[src/rtl/rx_sync_ctrl.sv]
// rx_sync_ctrl: RX byte-lane comma lock and 8-to-32 packer sequencing.
// Hunts for LOCK_COUNT consecutive comma symbols, then qualifies data bytes
// into 4-byte words for the packer. Lock is dropped after LOSS_COUNT
// consecutive error events without a clean word or idle comma in between.
// Optional feature macro: RX_SYNC_ERRCNT_EN enables the saturating err_count.
module rx_sync_ctrl #(
  parameter logic [7:0] COM_SYMBOL = 8'hBC,
  parameter int         LOCK_COUNT = 4,
  parameter int         LOSS_COUNT = 4
) (
  input  logic       clk_4f,
  input  logic       reset,
  input  logic [7:0] data_in,
  input  logic       valid_in,
  output logic       active,
  output logic       shift_en,
  output logic [7:0] byte_out,
  output logic [1:0] phase,
  output logic       word_done,
  output logic       word_abort,
  output logic [7:0] err_count
);

  localparam int COM_W = $clog2(LOCK_COUNT) + 1;
  localparam int ERR_W = $clog2(LOSS_COUNT) + 1;
  localparam logic [COM_W-1:0] COM_MAX  = COM_W'(LOCK_COUNT);
  localparam logic [COM_W-1:0] COM_LAST = COM_W'(LOCK_COUNT - 1);
  localparam logic [ERR_W-1:0] ERR_MAX  = ERR_W'(LOSS_COUNT);
  localparam logic [ERR_W-1:0] ERR_LAST = ERR_W'(LOSS_COUNT - 1);

  typedef enum logic [1:0] {
    ST_SEARCH = 2'd0,
    ST_CHECK  = 2'd1,
    ST_LOCKED = 2'd2
  } state_t;

  state_t           r_state;
  logic [COM_W-1:0] r_com_cnt;
  logic [ERR_W-1:0] r_err_run;
  logic [1:0]       r_phase;      // position of the next data byte in the word

  logic             r_active;
  logic             r_shift_en;
  logic [7:0]       r_byte_out;
  logic [1:0]       r_phase_out;
  logic             r_word_done;
  logic             r_word_abort;

  logic w_com;
  logic w_data;
  logic w_err_event;

  assign w_com  = valid_in && (data_in == COM_SYMBOL);
  assign w_data = valid_in && (data_in != COM_SYMBOL);
  // In lock, anything that is neither a data byte nor an idle comma at a
  // word boundary counts as an error event.
  assign w_err_event = (r_state == ST_LOCKED) && !w_data &&
                       !((r_phase == 2'd0) && w_com);

  // Sync FSM with registered outputs; every output reflects the byte sampled at this edge.
  always_ff @(posedge clk_4f or negedge reset) begin
    if (!reset) begin
      r_state      <= ST_SEARCH;
      r_com_cnt    <= '0;
      r_err_run    <= '0;
      r_phase      <= 2'd0;
      r_active     <= 1'b0;
      r_shift_en   <= 1'b0;
      r_byte_out   <= 8'd0;
      r_phase_out  <= 2'd0;
      r_word_done  <= 1'b0;
      r_word_abort <= 1'b0;
    end else begin
      r_byte_out   <= data_in;
      r_shift_en   <= 1'b0;
      r_word_done  <= 1'b0;
      r_word_abort <= 1'b0;
      r_phase_out  <= 2'd0;
      case (r_state)
        ST_SEARCH: begin
          if (w_com) begin
            r_state   <= ST_CHECK;
            r_com_cnt <= COM_W'(1);
          end
        end
        ST_CHECK: begin
          if (w_com) begin
            if (r_com_cnt >= COM_LAST) begin
              r_state   <= ST_LOCKED;
              r_com_cnt <= COM_MAX;
              r_phase   <= 2'd0;
              r_err_run <= '0;
              r_active  <= 1'b1;
            end else begin
              r_com_cnt <= r_com_cnt + COM_W'(1);
            end
          end else if (w_data) begin
            r_state   <= ST_SEARCH;
            r_com_cnt <= '0;
          end
        end
        ST_LOCKED: begin
          if (w_data) begin
            r_shift_en  <= 1'b1;
            r_phase_out <= r_phase;
            r_phase     <= r_phase + 2'd1;
            if (r_phase == 2'd3) begin
              r_word_done <= 1'b1;
              r_err_run   <= '0;
            end
          end else if (!w_err_event) begin
            // Idle comma between words: the link is healthy.
            r_err_run <= '0;
          end else begin
            // Abort any partial word; a loss on the same byte also applies.
            r_word_abort <= (r_phase != 2'd0);
            r_phase      <= 2'd0;
            if (r_err_run >= ERR_LAST) begin
              r_state   <= ST_SEARCH;
              r_active  <= 1'b0;
              r_com_cnt <= '0;
              r_err_run <= ERR_MAX;
            end else begin
              r_err_run <= r_err_run + ERR_W'(1);
            end
          end
        end
        default: begin
          r_state  <= ST_SEARCH;
          r_active <= 1'b0;
        end
      endcase
    end
  end

  assign active     = r_active;
  assign shift_en   = r_shift_en;
  assign byte_out   = r_byte_out;
  assign phase      = r_phase_out;
  assign word_done  = r_word_done;
  assign word_abort = r_word_abort;

`ifdef RX_SYNC_ERRCNT_EN
  logic [7:0] r_err_count;
  logic       w_check_break;

  assign w_check_break = (r_state == ST_CHECK) && w_data;

  // Saturating lifetime count of lock errors and broken acquisitions.
  always_ff @(posedge clk_4f or negedge reset) begin
    if (!reset) begin
      r_err_count <= 8'd0;
    end else if ((w_err_event || w_check_break) && (r_err_count != 8'hFF)) begin
      r_err_count <= r_err_count + 8'd1;
    end
  end

  assign err_count = r_err_count;
`else
  assign err_count = 8'd0;
`endif

endmodule

[config.mk]
export PLATFORM = ihp-sg13g2
export DESIGN_NAME = rx_sync_ctrl
export DESIGN_NICKNAME = d
export VERILOG_FILES = /design/src/rtl/rx_sync_ctrl.sv
export SDC_FILE = /design/constraint.sdc
export NUM_CORES = 1
export LEC_CHECK = 0
export BUFFER_PORTS_ARGS = -buffer_cell sg13g2_buf_2
export CAP_MARGIN = 15
export CELL_PAD_IN_SITES_DETAIL_PLACEMENT = 1
export CELL_PAD_IN_SITES_GLOBAL_PLACEMENT = 1
export CORE_MARGIN = 30
export CORE_UTILIZATION = 40
export CTS_CLUSTER_SIZE = 7
export DETAILED_ROUTE_END_ITERATION = 16
export PLACE_DENSITY_LB_ADDON = 0.12
export SYNTH_ARGS = -nofsm -noshare
export SYNTH_HDL_FRONTEND = slang
export SYNTH_SLANG_ARGS = --single-unit
[constraint.sdc]
create_clock -name clk_4f -period 1.3 [get_ports clk_4f]
set_input_delay 0.065 -clock clk_4f [delete_from_list [all_inputs] [get_ports clk_4f]]
set_output_delay 0.065 -clock clk_4f [all_outputs]
set_load 0.005 [all_outputs]
==> key figures, run 1 <==
Worst setup path
  – Type of the setup path with the least slack: input pin to flop
  – CP arrival: 1.28 ns
  – Worst setup EP type: flop
  – Largest fanout of any net on the critical path: 8
  – Crit path launch type: input pin
  – Data required time of the worst path: 1.39 ns

Clock tree
  – Clock-pin slew reported for the worst setup and hold paths after clock tree synthesis: 0.06 ns
  – Cell at the root of the clock tree: sg13g2_buf_2
  – Worst-skew pair later-pin latency: 0.19 ns
  – H-tree level count: 2
  – CTS tree: built
  – Number of buffers added by the clock tree synthesis step: 5
  – Maximum clock insertion buffer count: 2
  – Sink Count: 24

Detailed routing
  – DRT Pass-1 Iters: 4
  – Post-DR wirelength/cell: 27.93 um
  – Final wirelength: 4022 um
  – Wire length on Metal4: 32 um
  – Number of DRC markers after the initial detailed-route iteration: 37
  – Number of vias after detailed routing: 806
  – Remaining antenna violation count after routing: 0
  – Routed via count divided by cell count: 5.597
  – Post-route DRC violation count: 0
  – Wire length on Metal3: 1743 um
  – Routed length on Metal2: 2246 um

Logic synthesis
  – Area fraction of the dominant cell type after synthesis: 60.28%
  – Yosys warnings: 1
  – Count of mapped cells out of synthesis: 105
  – Sequential element share of the synthesized area: 60.28%
  – Syn_area_per_cell: 18.58 sq um
  – Top cells by area in the synthesized netlist: sg13g2_dfrbpq_1 60%, sg13g2_a21oi_1 4.2%, sg13g2_a21o_1 3.9%
  – Synthesized cell area: 0.001950 sq mm
  – Count of distinct cell types in the synthesized netlist: 30
  – Post-synth top area cell: sg13g2_dfrbpq_1
  – Number of storage elements in the synthesis netlist: 24

STA
  – Worst hold slack: 0.07709 ns
  – Worst Slack Setup Final: 0.1090 ns
  – Fin. Hold Viols: 0
  – Tcrit/Tclk final: 91.61%
  – F_max: 839.7 MHz
  – Worst Skew: 0.006156 ns
  – Pins over their fanout limit: 0
  – Setup total negative slack: 0 ns
  – Fin. max-slew vios: 0
  – Period minus WS final: 1.191 ns
  – Final Setup Violations: 0
  – Remaining max-slew budget at the tightest pin: 90.62%
  – Unrepaired setup endpoints after global routing: no
  – Slew @ Worst Pin: 0.2351 ns

Floorplanning
  – Core box area: 0.004703 sq mm
  – Top-level port count: 33
  – Die area: 0.01686 sq mm
  – Tapcell Cnt: 0
  – Initial core utilization: 41.47%
  – Die height: 129.8 um
  – Die Wd: 129.8 um
  – Number of placement rows: 18

Layout
  – N_diodes: 0
  – Commonest cells after routing, fill and taps aside: 30 x sg13g2_buf_2, 24 x sg13g2_dfrbpq_1, 9 x sg13g2_a21oi_1
  – Sequential standard cell area: 0.001176 sq mm
  – Most frequent standard cell in the layout excluding fill and tap cells: sg13g2_buf_2
  – Synth-to-layout area growth: 20.56%
  – Proportion of layout cells with a drive suffix above 1: 25.69%
  – Filler instances: 314
  – Multi-input logic area: 647.7 sq um
  – Total Nets Final: 157

Placed design
  – Number of buffers inserted by port buffering: 24
  – Post-DP HPWL: 3219 um
  – Placement Setup Slack: 0.1795 ns
  – RePlAce Congestion: 0.5333

Run
  – Number of max-cap violations: 0

Global route
  – Total global routing overflow: 0
  – Antenna violations before repair: 0
  – Global-route wire length before repair: 6019 um
  – Combined global-route utilization of all metal layers: 3.282%
  – Pin count of the biggest net entering global routing: 9
  – Number of global-route vias before repair: 877

Min path
  – Worst min path class: input pin to flop

Power and ir drop
  – Power per standard cell area: 623.1 mW/mm^2
  – Cell leakage power: 147.3 nW
  – Worst ir drop on vdd: 2.993 mV

Run status
  – Status: finished clean
layer usage:
metal,global-route usage (%),part of all wire (%),up-vias
Metal2,8.122,56,358
Metal5,0,0,-
Metal3,5.315,43,9
Metal4,0,0.80,0
Metal1,-,-,439
where the power goes:
group | internal (mW) | switching (mW)
Clock | 0.0768 | 0.136
Sequential | 1.07 | 0.0472
Combinational | 0.0760 | 0.0613
through the flow:
step / area [sq um] / utilization [%] / std cells / power, mW
2_1_floorplan: 2001 / - / 112 / 1.200
3_3_place_gp: 2166 / 46.06 / 130 / 1.248
3_5_place_dp: 2166 / 46.06 / 130 / 1.253
4_1_cts: 2342 / 49.81 / 143 / 1.476
5_1_grt: 2351 / 50.00 / 144 / 1.519
6_report: 2351 / 50.00 / 144 / 1.465
state kept, by name, summed over array words and instances (netlist names):
name,count
shift_en,1
r_phase,2
r_state,2
r_com_cnt,3
word_done,1
active,1
word_abort,1
byte_out,8
phase,2
r_err_run,3
critical path, cell delays in order:
cell	delay (ns)
sg13g2_dlygate4sd3_1	0.35
sg13g2_buf_2	0.07
sg13g2_and2_1	0.10
sg13g2_nand4_1	0.11
sg13g2_buf_1	0.18
sg13g2_nor3_2	0.16
sg13g2_a21oi_1	0.10
sg13g2_a21o_1	0.14
repair_timing:
item	4_1_cts	5_1_grt
endpoints found under the hold margin	8	0
resized for setup	0	0
endpoints found under the setup margin	0	1
hold buffers	8	0
setup buffers	0	1
synthesized netlist by cell type:
| cell type | instances |
|---|---|
| sg13g2_a21o_1 | 6 |
| sg13g2_a21oi_1 | 9 |
| sg13g2_a21oi_2 | 1 |
| sg13g2_a221oi_1 | 1 |
| sg13g2_a22oi_1 | 2 |
| sg13g2_and2_1 | 4 |
| sg13g2_and4_1 | 1 |
| sg13g2_buf_1 | 8 |
| sg13g2_buf_2 | 1 |
| sg13g2_buf_4 | 1 |
| sg13g2_dfrbpq_1 | 24 |
| sg13g2_inv_1 | 7 |
| sg13g2_mux2_1 | 1 |
| sg13g2_nand2_1 | 4 |
| sg13g2_nand2b_1 | 3 |
| sg13g2_nand2b_2 | 1 |
| sg13g2_nand3_1 | 1 |
| sg13g2_nand3b_1 | 1 |
| sg13g2_nand4_1 | 1 |
| sg13g2_nor2_1 | 7 |
| sg13g2_nor2_2 | 1 |
| sg13g2_nor2b_1 | 3 |
| sg13g2_nor2b_2 | 1 |
| sg13g2_nor3_1 | 2 |
| sg13g2_nor3_2 | 2 |
| sg13g2_nor4_1 | 1 |
| sg13g2_nor4_2 | 1 |
| sg13g2_o21ai_1 | 8 |
| sg13g2_or2_1 | 1 |
| sg13g2_tielo | 1 |
area by class of cell:
| cell class | instances | share of cell area (%) |
|---|---|---|
| Sequential cell | 24 | 50.00 |
| Multi-Input combinational cell | 63 | 27.55 |
| Timing Repair Buffer | 37 | 16.44 |
| Tie cell | 8 | 2.469 |
| Clock buffer | 5 | 1.929 |
| Inverter | 7 | 1.620 |
path summary, 6_finish.rpt:
check	end	cells after the start	slack (ns)	from
max in group asynchronous	byte_out[2]	2	0.89	reset
worst max register to register	r_com_cnt[1]	6	0.21	r_state[0]
min in group asynchronous	r_state[0]	1	0.11	reset
worst min register to register	r_com_cnt[1]	2	0.31	r_com_cnt[1]
worst max-delay path	r_err_run[0]	8	0.11	data_in[4]
worst min-delay path	word_abort	2	0.08	valid_in
logic make-up (layout without fill, tap and decap cells):
logic type	count (synthesis)	after routing	synth area share, %
AOI/OAI and AO/OA	27	27	14.42
buffers and inverters	17	49	6.140
DFF	24	24	60.28
muxes	1	1	0.9303
other	1	8	0.3721
and+or+nand+nor	35	35	17.86
No activity file was read; power rests on OpenSTA's default activity.
==> run 2: changes to the inputs <==
- CTS_CLUSTER_DIAMETER: default -> 100
- PLACE_DENSITY_LB_ADDON: 0.12 -> 0.1
==> run 2 against run 1 <==
Critical path type unchanged; power is 0.47% higher; setup slack got worse by 0.016 ns; global-route usage increased by 0.14 points; clock skew increased by 0.0017 ns; worst hold slack got worse by 0.0010 ns; wire length is 0.57% higher; critical path depth is 1 lower; core utilization down 0.19 points; fmax fell by 1.3%; via count is 1.9% higher; clock power up 4%.
==> key figures, run 2 (synthesis gave the netlist of run 1 again) <==
Detailed routing
  – Final wirelength: 4045 um (+0.57%)
  – Number of DRC markers after the initial detailed-route iteration: 33 (-11%)
  – Remaining antenna violation count after routing: 0 (unchanged)
  – DRT Pass-1 Iters: 4 (unchanged)
  – Number of vias after detailed routing: 821 (+1.9%)
  – Post-route DRC violation count: 0 (unchanged)
  – Routed via count divided by cell count: 5.741 (+2.6%)
  – Post-DR wirelength/cell: 28.29 um (+1.3%)

Run status
  – Status: finished clean

Worst setup path
  – Worst setup EP type: flop
  – Type of the setup path with the least slack: input pin to flop
  – CP arrival: 1.30 ns (+0.02 ns)
  – Reg-to-reg startpoint: r_state[0]
  – Largest fanout of any net on the critical path: 8 (unchanged)
  – Setup slack, reg-to-reg: 0.19 ns (-0.02 ns)
  – Worst Setup SP: data_in[7]
  – Data required time of the worst path: 1.40 ns (about the same)
  – Worst-case reg-to-reg path depth: 5 (-1)
  – Reg-to-Reg End: r_com_cnt[0]
  – Crit path launch type: input pin

Min path
  – Worst min path class: input pin to flop
  – Worst hold path endpoint: word_abort
  – Count of cells along the worst hold path: 2 (unchanged)
  – Startpoint of the most critical hold path: valid_in

Layout
  – N_diodes: 0 (unchanged)
  – Proportion of layout cells with a drive suffix above 1: 25.17% (-0.52 points)
  – Most frequent standard cell in the layout excluding fill and tap cells: sg13g2_buf_2
  – Multi-input logic area: 647.7 sq um (unchanged)
  – Sequential standard cell area: 0.001176 sq mm (unchanged)
  – Largest register FFs: 8 (unchanged)
  – Filler instances: 305 (-2.9%)
  – Synth-to-layout area growth: 20.09%
  – Final core occ: 49.81% (-0.19 points)
  – Commonest cells after routing, fill and taps aside: 29 x sg13g2_buf_2, 24 x sg13g2_dfrbpq_1, 9 x sg13g2_a21oi_1
  – Total Nets Final: 156 (-0.64%)

STA
  – Remaining max-slew budget at the tightest pin: 90.96% (+0.33 points)
  – Fin. max-slew vios: 0 (unchanged)
  – Pins over their fanout limit: 0 (unchanged)
  – Setup total negative slack: 0 ns (unchanged)
  – Unrepaired setup endpoints after global routing: no
  – Final Setup Violations: 0 (unchanged)
  – Worst hold slack: 0.07607 ns (-0.001016 ns)
  – F_max: 828.7 MHz (-1.3%)
  – Fin. Hold Viols: 0 (unchanged)
  – Worst Slack Setup Final: 0.09335 ns (-0.01568 ns)
  – Worst Skew: 0.007901 ns (+0.001745 ns)
  – Tcrit/Tclk final: 92.82% (+1.2 points)
  – Period minus WS final: 1.207 ns (+0.01568 ns)
  – Slew @ Worst Pin: 0.2267 ns (-0.008401 ns)

Power and ir drop
  – Worst ir drop on vdd: 4.005 mV (+34%)
  – Total power of the final layout: 1.472 mW (+0.47%)
  – Cell leakage power: 149.0 nW (+1.2%)
  – Power per standard cell area: 628.4 mW/mm^2 (+0.86%)

Global route
  – Total global routing overflow: 0 (unchanged)
  – Global-route wire length before repair: 6336 um (+5.3%)
  – Number of global-route vias before repair: 896 (+2.2%)
  – Antenna violations before repair: 0 (unchanged)
  – Pin count of the biggest net entering global routing: 9 (unchanged)
  – Combined global-route utilization of all metal layers: 3.421% (+0.14 points)

Placed design
  – Number of buffers inserted by port buffering: 24 (unchanged)
  – RePlAce Congestion: 0.5116 (-4.1%)
  – Placement Setup Slack: 0.2092 ns (+0.02972 ns)
  – Post-DP HPWL: 3243 um (+0.73%)

Clock tree
  – Maximum clock insertion buffer count: 2 (unchanged)
  – H-tree level count: 2 (unchanged)
  – Clock-pin slew reported for the worst setup and hold paths after clock tree synthesis: 0.07 ns (about the same)
  – CTS tree: built
  – Number of gates resized after CTS: 0 (unchanged)
  – Cell at the root of the clock tree: sg13g2_buf_2
  – Number of buffers added by the clock tree synthesis step: 5 (unchanged)
  – Worst-skew pair later-pin latency: 0.20 ns (about the same)
  – Sink Count: 24 (unchanged)

Floorplanning
  – Initial core utilization: 41.47% (unchanged)
  – Die Wd: 129.8 um (unchanged)
  – Tapcell Cnt: 0 (unchanged)
  – Top-level port count: 33 (unchanged)
  – Number of placement rows: 18 (unchanged)
  – Die area: 0.01686 sq mm (unchanged)
  – Die height: 129.8 um (unchanged)
  – Core box area: 0.004703 sq mm (unchanged)

Run
  – Number of max-cap violations: 0 (unchanged)
-- run 2: report_power, final --
group          total, mW  switching [mW]  internal (mW)
Combinational      0.138          0.0625         0.0752
Sequential          1.11          0.0465           1.07
Clock              0.221           0.144         0.0770
-- run 2: stage by stage --
| stage | area [sq um] | instances |
|---|---|---|
| floorplan | 2001 | 112 |
| global placement | 2166 | 130 |
| detailed placement | 2166 | 130 |
| CTS | 2342 | 143 |
| global route | 2342 | 143 |
| finish | 2342 | 143 |
-- run 2: layout make-up --
cell class	count	area share, %
inverters	7	1.627
repair buffers	36	16.11
clock buffers	5	1.936
tie cells	8	2.479
multi-input cells	63	27.65
flip-flops and latches	24	50.19
-- run 2: how the worst max path moves through the flow --
stage	to	slack, ns
after floorplan	r_com_cnt[0]	0.32
after global placement	r_err_run[1]	0.26
after detailed placement	r_com_cnt[0]	0.21
after CTS	r_com_cnt[0]	0.12
after global routing	r_com_cnt[0]	0.02
final	r_com_cnt[0]	0.09
-- run 2: timing repair --
item | in CTS | in global routing
hold buffers | 8 | 0
endpoints found under the setup margin | 0 | 0
setup buffers | 0 | 0
hold endpoints to repair | 8 | 0
-- run 2: worst max-delay path, stage by stage --
cell                  delay (ns)
sg13g2_dlygate4sd3_1        0.35
sg13g2_buf_2                0.07
sg13g2_nor2b_2              0.11
sg13g2_nand4_1              0.11
sg13g2_buf_1                0.18
sg13g2_o21ai_1              0.22
sg13g2_mux2_1               0.20
-- run 2: routing by layer --
metal / GRT usage (%) / routed length, um / vias to the layer above
Metal1: - / - / 438
Metal2: 9.101 / 2381 / 378
Metal3: 5.048 / 1648 / 5
Metal4: 0 / 15 / 0
Metal5: 0 / 0 / -
